--- src/rtl/cache_pkg.sv ---
`default_nettype none
// ============================================================================
// Module      : cache_pkg
// Description : Shared types and width helpers for the direct-mapped cache
//               controller (FSM state encoding, index/tag width calculation).
// Revision    : 1.0 - initial release
// ============================================================================
package cache_pkg;

  // Controller FSM states, explicit 2-bit encoding.
  typedef enum logic [1:0] {
    ST_IDLE      = 2'd0,
    ST_EVICT     = 2'd1,
    ST_FILL_REQ  = 2'd2,
    ST_FILL_WAIT = 2'd3
  } state_t;

  // Width of the optional hit/miss statistics counters.
  localparam int STATS_W = 16;

  // Index width for a given line count (at least one bit).
  function automatic int calc_idx_w(input int lines);
    return (lines > 1) ? $clog2(lines) : 1;
  endfunction

  // Tag width: the address bits left over once the index is removed.
  function automatic int calc_tag_w(input int addr_w, input int lines);
    return addr_w - calc_idx_w(lines);
  endfunction

endpackage
`default_nettype wire

--- src/rtl/cache_line_store.sv ---
`default_nettype none
// ============================================================================
// Module      : cache_line_store
// Description : Tag / valid / dirty / data storage for the direct-mapped
//               cache. One combinational read port, one synchronous write
//               port. Valid and dirty bits are cleared synchronously by rst;
//               tag and data contents are don't-care while a line is invalid.
// Ports       : clk, rst              - clock, synchronous active-high reset
//               rd_idx -> rd_*        - combinational lookup of one line
//               wr_en, wr_idx, wr_*   - whole-line write on rising edge
// Revision    : 1.0 - initial release
// ============================================================================
module cache_line_store
  import cache_pkg::*;
#(
  parameter  int ADDR_W = 8,
  parameter  int DATA_W = 8,
  parameter  int LINES  = 4,
  localparam int IDX_W  = calc_idx_w(LINES),
  localparam int TAG_W  = calc_tag_w(ADDR_W, LINES)
) (
  input  logic              clk,
  input  logic              rst,
  input  logic [IDX_W-1:0]  rd_idx,
  output logic              rd_valid,
  output logic              rd_dirty,
  output logic [TAG_W-1:0]  rd_tag,
  output logic [DATA_W-1:0] rd_data,
  input  logic              wr_en,
  input  logic [IDX_W-1:0]  wr_idx,
  input  logic              wr_valid,
  input  logic              wr_dirty,
  input  logic [TAG_W-1:0]  wr_tag,
  input  logic [DATA_W-1:0] wr_data
);

  logic [LINES-1:0]  w_valid;
  logic [LINES-1:0]  w_dirty;
  logic [TAG_W-1:0]  w_tag  [LINES];
  logic [DATA_W-1:0] w_data [LINES];

  for (genvar g = 0; g < LINES; g++) begin : g_line
    logic              r_valid;
    logic              r_dirty;
    logic [TAG_W-1:0]  r_tag;
    logic [DATA_W-1:0] r_data;
    logic              w_sel;

    assign w_sel = wr_en && (wr_idx == IDX_W'(g));

    always_ff @(posedge clk) begin
      if (rst) begin
        r_valid <= 1'b0;
        r_dirty <= 1'b0;
      end else if (w_sel) begin
        r_valid <= wr_valid;
        r_dirty <= wr_dirty;
      end
    end

    // Payload needs no reset: it is only observed behind a set valid bit.
    always_ff @(posedge clk) begin
      if (w_sel) begin
        r_tag  <= wr_tag;
        r_data <= wr_data;
      end
    end

    assign w_valid[g] = r_valid;
    assign w_dirty[g] = r_dirty;
    assign w_tag[g]   = r_tag;
    assign w_data[g]  = r_data;
  end

  assign rd_valid = w_valid[rd_idx];
  assign rd_dirty = w_dirty[rd_idx];
  assign rd_tag   = w_tag[rd_idx];
  assign rd_data  = w_data[rd_idx];

endmodule
`default_nettype wire

--- src/rtl/cache_ctrl_dm.sv ---
`default_nettype none
// ============================================================================
// Module      : cache_ctrl_dm
// Description : Direct-mapped, write-back, write-allocate cache controller.
//               Single-word lines, one outstanding CPU request. Hits answer
//               the cycle after acceptance; misses evict a dirty victim and/or
//               refill through a valid/ready backing-memory handshake.
// Ports       : clk, rst                          - clock, sync active-high reset
//               req_valid/ready/we/addr/wdata     - CPU request channel
//               resp_valid/hit/rdata              - CPU response (1-cycle pulse)
//               mem_req_valid/ready/we/addr/wdata - backing memory request
//               mem_rvalid/rdata                  - backing memory refill data
//               hit_cnt, miss_cnt                 - only with CACHE_STATS_EN
// Config      : define CACHE_STATS_EN to add saturating hit/miss counters.
// Revision    : 1.0 - initial release
// ============================================================================
module cache_ctrl_dm
  import cache_pkg::*;
#(
  parameter int ADDR_W = 8,
  parameter int DATA_W = 8,
  parameter int LINES  = 4
) (
  input  logic              clk,
  input  logic              rst,
  input  logic              req_valid,
  output logic              req_ready,
  input  logic              req_we,
  input  logic [ADDR_W-1:0] req_addr,
  input  logic [DATA_W-1:0] req_wdata,
  output logic              resp_valid,
  output logic              resp_hit,
  output logic [DATA_W-1:0] resp_rdata,
  output logic              mem_req_valid,
  input  logic              mem_req_ready,
  output logic              mem_we,
  output logic [ADDR_W-1:0] mem_addr,
  output logic [DATA_W-1:0] mem_wdata,
  input  logic              mem_rvalid,
  input  logic [DATA_W-1:0] mem_rdata
`ifdef CACHE_STATS_EN
  ,
  output logic [STATS_W-1:0] hit_cnt,
  output logic [STATS_W-1:0] miss_cnt
`endif
);

  localparam int IDX_W = calc_idx_w(LINES);
  localparam int TAG_W = calc_tag_w(ADDR_W, LINES);

  state_t r_state;
  state_t w_next_state;

  // Captured request
  logic              r_we;
  logic [ADDR_W-1:0] r_addr;
  logic [DATA_W-1:0] r_wdata;

  // Registered response
  logic              r_resp_valid;
  logic              r_resp_hit;
  logic [DATA_W-1:0] r_resp_rdata;

  // Store interface
  logic [IDX_W-1:0]  w_rd_idx;
  logic              w_rd_valid;
  logic              w_rd_dirty;
  logic [TAG_W-1:0]  w_rd_tag;
  logic [DATA_W-1:0] w_rd_data;
  logic              w_wr_en;
  logic              w_wr_dirty;
  logic [TAG_W-1:0]  w_wr_tag;
  logic [DATA_W-1:0] w_wr_data;

  logic              w_accept;
  logic              w_hit;
  logic              w_resp_fire;
  logic              w_resp_hit;
  logic [DATA_W-1:0] w_resp_data;

  logic [IDX_W-1:0]  w_req_idx;
  logic [TAG_W-1:0]  w_req_tag;
  logic [IDX_W-1:0]  w_cap_idx;
  logic [TAG_W-1:0]  w_cap_tag;

  assign w_req_idx = req_addr[IDX_W-1:0];
  assign w_req_tag = req_addr[ADDR_W-1:IDX_W];
  assign w_cap_idx = r_addr[IDX_W-1:0];
  assign w_cap_tag = r_addr[ADDR_W-1:IDX_W];

  // Lookups in IDLE use the live request; every other state works on the
  // captured line, which also keeps eviction data stable during a stall.
  assign w_rd_idx = (r_state == ST_IDLE) ? w_req_idx : w_cap_idx;
  assign w_hit    = w_rd_valid && (w_rd_tag == w_req_tag);

  // A miss keeps the CPU channel closed through its own response cycle, so
  // the cycle carrying a miss response is never an accept cycle.
  assign req_ready = (r_state == ST_IDLE) && !(r_resp_valid && !r_resp_hit);
  assign w_accept  = req_valid && req_ready;

  cache_line_store #(
    .ADDR_W (ADDR_W),
    .DATA_W (DATA_W),
    .LINES  (LINES)
  ) u_store (
    .clk      (clk),
    .rst      (rst),
    .rd_idx   (w_rd_idx),
    .rd_valid (w_rd_valid),
    .rd_dirty (w_rd_dirty),
    .rd_tag   (w_rd_tag),
    .rd_data  (w_rd_data),
    .wr_en    (w_wr_en),
    .wr_idx   (w_rd_idx),
    .wr_valid (1'b1),
    .wr_dirty (w_wr_dirty),
    .wr_tag   (w_wr_tag),
    .wr_data  (w_wr_data)
  );

  always_ff @(posedge clk) begin
    if (rst) begin
      r_state      <= ST_IDLE;
      r_we         <= 1'b0;
      r_addr       <= '0;
      r_wdata      <= '0;
      r_resp_valid <= 1'b0;
      r_resp_hit   <= 1'b0;
      r_resp_rdata <= '0;
    end else begin
      r_state      <= w_next_state;
      r_resp_valid <= w_resp_fire;
      r_resp_hit   <= w_resp_fire && w_resp_hit;
      if (w_resp_fire) begin
        r_resp_rdata <= w_resp_data;
      end
      if (w_accept) begin
        r_we    <= req_we;
        r_addr  <= req_addr;
        r_wdata <= req_wdata;
      end
    end
  end

  always_comb begin
    w_next_state  = r_state;
    w_wr_en       = 1'b0;
    w_wr_dirty    = 1'b0;
    w_wr_tag      = w_cap_tag;
    w_wr_data     = r_wdata;
    w_resp_fire   = 1'b0;
    w_resp_hit    = 1'b0;
    w_resp_data   = '0;
    mem_req_valid = 1'b0;
    mem_we        = 1'b0;
    mem_addr      = '0;
    mem_wdata     = '0;

    unique case (r_state)
      ST_IDLE: begin
        if (w_accept) begin
          if (w_hit) begin
            w_resp_fire = 1'b1;
            w_resp_hit  = 1'b1;
            w_resp_data = req_we ? req_wdata : w_rd_data;
            if (req_we) begin
              w_wr_en    = 1'b1;
              w_wr_dirty = 1'b1;
              w_wr_tag   = w_req_tag;
              w_wr_data  = req_wdata;
            end
          end else if (w_rd_valid && w_rd_dirty) begin
            w_next_state = ST_EVICT;
          end else if (req_we) begin
            // Clean-victim write miss: allocate without touching memory.
            w_wr_en     = 1'b1;
            w_wr_dirty  = 1'b1;
            w_wr_tag    = w_req_tag;
            w_wr_data   = req_wdata;
            w_resp_fire = 1'b1;
            w_resp_data = req_wdata;
          end else begin
            w_next_state = ST_FILL_REQ;
          end
        end
      end

      ST_EVICT: begin
        mem_req_valid = 1'b1;
        mem_we        = 1'b1;
        mem_addr      = {w_rd_tag, w_cap_idx};
        mem_wdata     = w_rd_data;
        if (mem_req_ready) begin
          if (r_we) begin
            w_wr_en      = 1'b1;
            w_wr_dirty   = 1'b1;
            w_resp_fire  = 1'b1;
            w_resp_data  = r_wdata;
            w_next_state = ST_IDLE;
          end else begin
            w_next_state = ST_FILL_REQ;
          end
        end
      end

      ST_FILL_REQ: begin
        mem_req_valid = 1'b1;
        mem_addr      = r_addr;
        if (mem_req_ready) begin
          w_next_state = ST_FILL_WAIT;
        end
      end

      ST_FILL_WAIT: begin
        if (mem_rvalid) begin
          w_wr_en      = 1'b1;
          w_wr_data    = mem_rdata;
          w_resp_fire  = 1'b1;
          w_resp_data  = mem_rdata;
          w_next_state = ST_IDLE;
        end
      end

      default: begin
        w_next_state = ST_IDLE;
      end
    endcase
  end

  assign resp_valid = r_resp_valid;
  assign resp_hit   = r_resp_hit;
  assign resp_rdata = r_resp_rdata;

`ifdef CACHE_STATS_EN
  // Counters advance on the same edge that registers the response.
  always_ff @(posedge clk) begin
    if (rst) begin
      hit_cnt  <= '0;
      miss_cnt <= '0;
    end else if (w_resp_fire) begin
      if (w_resp_hit) begin
        if (hit_cnt != '1) begin
          hit_cnt <= hit_cnt + STATS_W'(1);
        end
      end else begin
        if (miss_cnt != '1) begin
          miss_cnt <= miss_cnt + STATS_W'(1);
        end
      end
    end
  end
`else
  // Statistics disabled: no counter state is built.
`endif

endmodule
`default_nettype wire

--- config.mk ---
export PLATFORM = ihp-sg13g2
export DESIGN_NAME = cache_ctrl_dm
export DESIGN_NICKNAME = d
export VERILOG_FILES = /design/src/rtl/cache_pkg.sv /design/src/rtl/cache_line_store.sv /design/src/rtl/cache_ctrl_dm.sv
export SDC_FILE = /design/constraint.sdc
export NUM_CORES = 1
export LEC_CHECK = 0
export BUFFER_PORTS_ARGS = -buffer_cell sg13g2_buf_1
export CELL_PAD_IN_SITES_DETAIL_PLACEMENT = 0
export CELL_PAD_IN_SITES_GLOBAL_PLACEMENT = 1
export CORE_ASPECT_RATIO = 0.7
export CORE_MARGIN = 24
export CORE_UTILIZATION = 52
export CTS_CLUSTER_DIAMETER = 150
export DETAILED_ROUTE_END_ITERATION = 10
export PLACE_DENSITY_LB_ADDON = 0.25
export SLEW_MARGIN = 20
export SYNTH_ARGS = -nofsm -noshare
export SYNTH_HDL_FRONTEND = slang
export SYNTH_SLANG_ARGS = --single-unit
export TNS_END_PERCENT = 1
--- constraint.sdc ---
create_clock -name clk -period 4.4 [get_ports clk]
set_input_delay 1.32 -clock clk [delete_from_list [all_inputs] [get_ports clk]]
set_output_delay 1.32 -clock clk [all_outputs]
set_load 0.02 [all_outputs]
==> impl_results.md <==
- Crit path max-delay family: multiplexers
- Post-route DRC: 0
- Layout Nets: 844
- Chip height: 166 um
- Commonest cells after routing, fill and taps aside: 120 x buf_1, 93 x dfrbpq_1, 93 x tiehi
- #FFs+latches synth: 93
- HP Class: flip-flop to flip-flop
- GRT Total Usage: 9.36%
- Vias/cell: 6.56
- Reg2reg start: r_state[0]
- CTS tree: built
- Slowest library cell on the worst path: buf_1
- Buf/Inv on CP: 3
- Tmin final: 3.89 ns
- Fraction of layout cells with a size suffix above 1: 2.82%
- DR WL Metal3: 13.4 mm
- Failing checks: max-fanout violations
- # rows: 30
- Fin. max-slew vios: 0
- Flop2flop setup slack: 1.49 ns
- Clock buffer depth: 2
- Gpl congestion: 0.529
- Post-Syn Area: 0.0104 sq mm
- Max_cap viols: 0
- Static leakage: 0.500 uW
- Max-fanout violation count: 1
- DP Area: 0.0112 sq mm
- PostCTS Resize Cnt: 0
- Top cell by count, worst path: buf_1
- Final Cell Area: 0.0120 sq mm
- Layout area overhead: 15.4%
- CTS buffer count: 17
- Max IR drop VDD: 4.94 mV
- Post-Route WL: 25.4 mm
- Antenna violations before repair: 0
- Metal2 WL: 10.9 mm
- Power Dens Cells: 252 mW/mm^2
- Largest net degree at the start of global routing: 17
- Port bufs: 58
- Overall power: 3020 uW
- Cells after Synth: 654
- # diodes: 0
- Initial drt markers: 344
- Synth Warn #: 1
- Critical Path Stages: 6
- Vias in the first global route: 5,513
- Core ar.: 0.0191 sq mm
- RSZ-0062 raised after global routing: no
- Die W: 217 um
- Setup crit start: req_addr[1]
- Synth Area per Inst: 15.9 sq um
- Measured slew at the worst slew-check pin: 0.509 ns
- Register area share after synthesis: 43.9%
- Unique masters post-synth: 31
- Starting Density: 54.3%
- Root Driver: buf_8
- Commonest non-fill, non-tap cell in the layout: buf_1
- Clock Sinks: 93
- Max incr delay on CP: 0.34 ns
- Post-route setup TNS: 0 ns
- DR WL/cell: 31.2 um
- Setup bufs post-CTS: 0
- CP Class: primary input to output pin
- Hold Violations, Final: 0
- CP arrival: 2.57 ns
- Post-DP HPWL: 20.2 mm
- Congestion Overflow GR: 0
- Die ar.: 0.0360 sq mm
- Crit path required time: 3.08 ns
- Filler instances: 1,008
- CTS Hold Buffers Added: 0
- Crit-path cells: buf_1, mux2_1, buf_1, mux4_1, and2_1, buf_1
- Tap Cells: 0
- Critical path fanouts, max: 8
- Skew final: 0.00638 ns
- Slew headroom: 79.7%
- Nature of the critical path endpoint: output pin
- H-tree lvl count: 4
- Fin crit share: 88.5%
- IO Pins: 59
- Worst reg2reg path depth: 13
- DRT antenna net count: 0
- Clock Latency Late Sink: 0.30 ns
- Drt pass-1 iters: 5
- Fmax: 257 MHz
- Worst Setup EP: mem_wdata[1]
- First-pass GRT wire length: 39.0 mm
- Outcome: finished with violations
- Routed wl Metal4: 883 um
- Vias post-DR: 5,344
- Clock transition at path regs: 0.03 ns
- FF-to-FF End: u_store.g_line[2].r_data[4]
- Final setup viols: 0
- CP Launch Type: primary input
==> layout make-up <==
class / instances / area, sq um / area share, %
Inverter: 45 / 245 / 2.04
Clock inverter: 3 / 16.3 / 0.136
Tie cell: 93 / 675 / 5.63
Sequential cell: 93 / 4560 / 38.0
Multi-Input combinational cell: 442 / 4850 / 40.5
Timing Repair Buffer: 122 / 889 / 7.42
Clock buffer: 17 / 749 / 6.25
==> cells by family after synthesis <==
family | share of synthesized area [%]
multiplexers | 8.16
XOR/XNOR | 0.699
AND/OR/NAND/NOR | 21.2
AO/OA/AOI/OAI | 16.7
flip-flops | 43.9
other | 0.0699
buffers and inverters | 9.32
==> per-stage QoR <==
stage,hold WS [ns],util (%),worst slack (ns),instances
2_1_floorplan,0.265,-,0.809,746
3_3_place_gp,0.276,58.7,0.589,795
3_5_place_dp,0.287,58.7,0.513,795
4_1_cts,0.298,62.7,0.509,815
5_1_grt,0.307,62.7,0.424,815
6_report,0.303,62.7,0.507,815
==> worst min path at each step <==
stage,from,end,slack (ns),cells past startpoint
after floorplan,u_store.g_line[1].r_tag[2],u_store.g_line[1].r_tag[2],0.27,2
after global placement,u_store.g_line[1].r_tag[4],u_store.g_line[1].r_tag[4],0.28,2
after detailed placement,u_store.g_line[1].r_tag[5],u_store.g_line[1].r_tag[5],0.29,2
final,resp_rdata[1],resp_rdata[1],0.30,2
after global routing,u_store.g_line[0].r_tag[3],u_store.g_line[0].r_tag[3],0.31,2
after CTS,u_store.g_line[1].r_tag[5],u_store.g_line[1].r_tag[5],0.30,2
==> state kept, by name, indices dropped and copies added (netlist names) <==
register	cells
resp_valid	1
u_store.g_line.r_valid	4
u_store.g_line.r_tag	24
r_we	1
r_wdata	8
u_store.g_line.r_data	32
resp_rdata	8
u_store.g_line.r_dirty	4
r_state	2
resp_hit	1
r_addr	8
==> synth_stat cells <==
cell type | count | area share (%)
nor2_2 | 2 | 0.21
a221oi_1 | 54 | 7.6
buf_2 | 13 | 1.1
and2_1 | 24 | 2.1
and4_1 | 1 | 0.14
a22oi_1 | 15 | 1.6
buf_8 | 9 | 2.0
a21oi_1 | 53 | 4.6
nor2_1 | 59 | 4.1
nand4_1 | 22 | 2.3
nor2b_1 | 11 | 0.96
nor3_1 | 6 | 0.52
or2_1 | 4 | 0.35
nor3_2 | 1 | 0.16
nand3_1 | 53 | 4.6
nand3b_1 | 1 | 0.12
mux4_1 | 17 | 6.2
xnor2_1 | 3 | 0.42
xor2_1 | 2 | 0.28
nand2_2 | 1 | 0.10
o21ai_1 | 24 | 2.1
mux2_1 | 11 | 1.9
buf_4 | 3 | 0.42
tiehi | 1 | 0.070
inv_1 | 45 | 2.4
nand2b_1 | 14 | 1.2
dfrbpq_1 | 93 | 44
and3_1 | 4 | 0.49
a21o_1 | 7 | 0.86
nand2_1 | 53 | 3.7
buf_1 | 48 | 3.4
==> per-layer routing <==
metal / track usage, % / part of all wire, %
Metal4: 0.0483 / 3.5
Metal3: 18.1 / 53
Metal2: 19.2 / 43
Metal5: 0.105 / 0.70
==> power by group <==
| group | switching [uW] | internal (uW) |
|---|---|---|
| Sequential | 144 | 1510 |
| Combinational | 312 | 240 |
| Clock | 259 | 546 |
| Total | 715 | 2300 |
==> tightest hold or removal path, stage by stage, from the launching register on <==
cell and delay [ns]:
dfrbpq_1 0.17, inv_1 0.03, a221oi_1 0.06
Power figures use the tool's default switching activity.
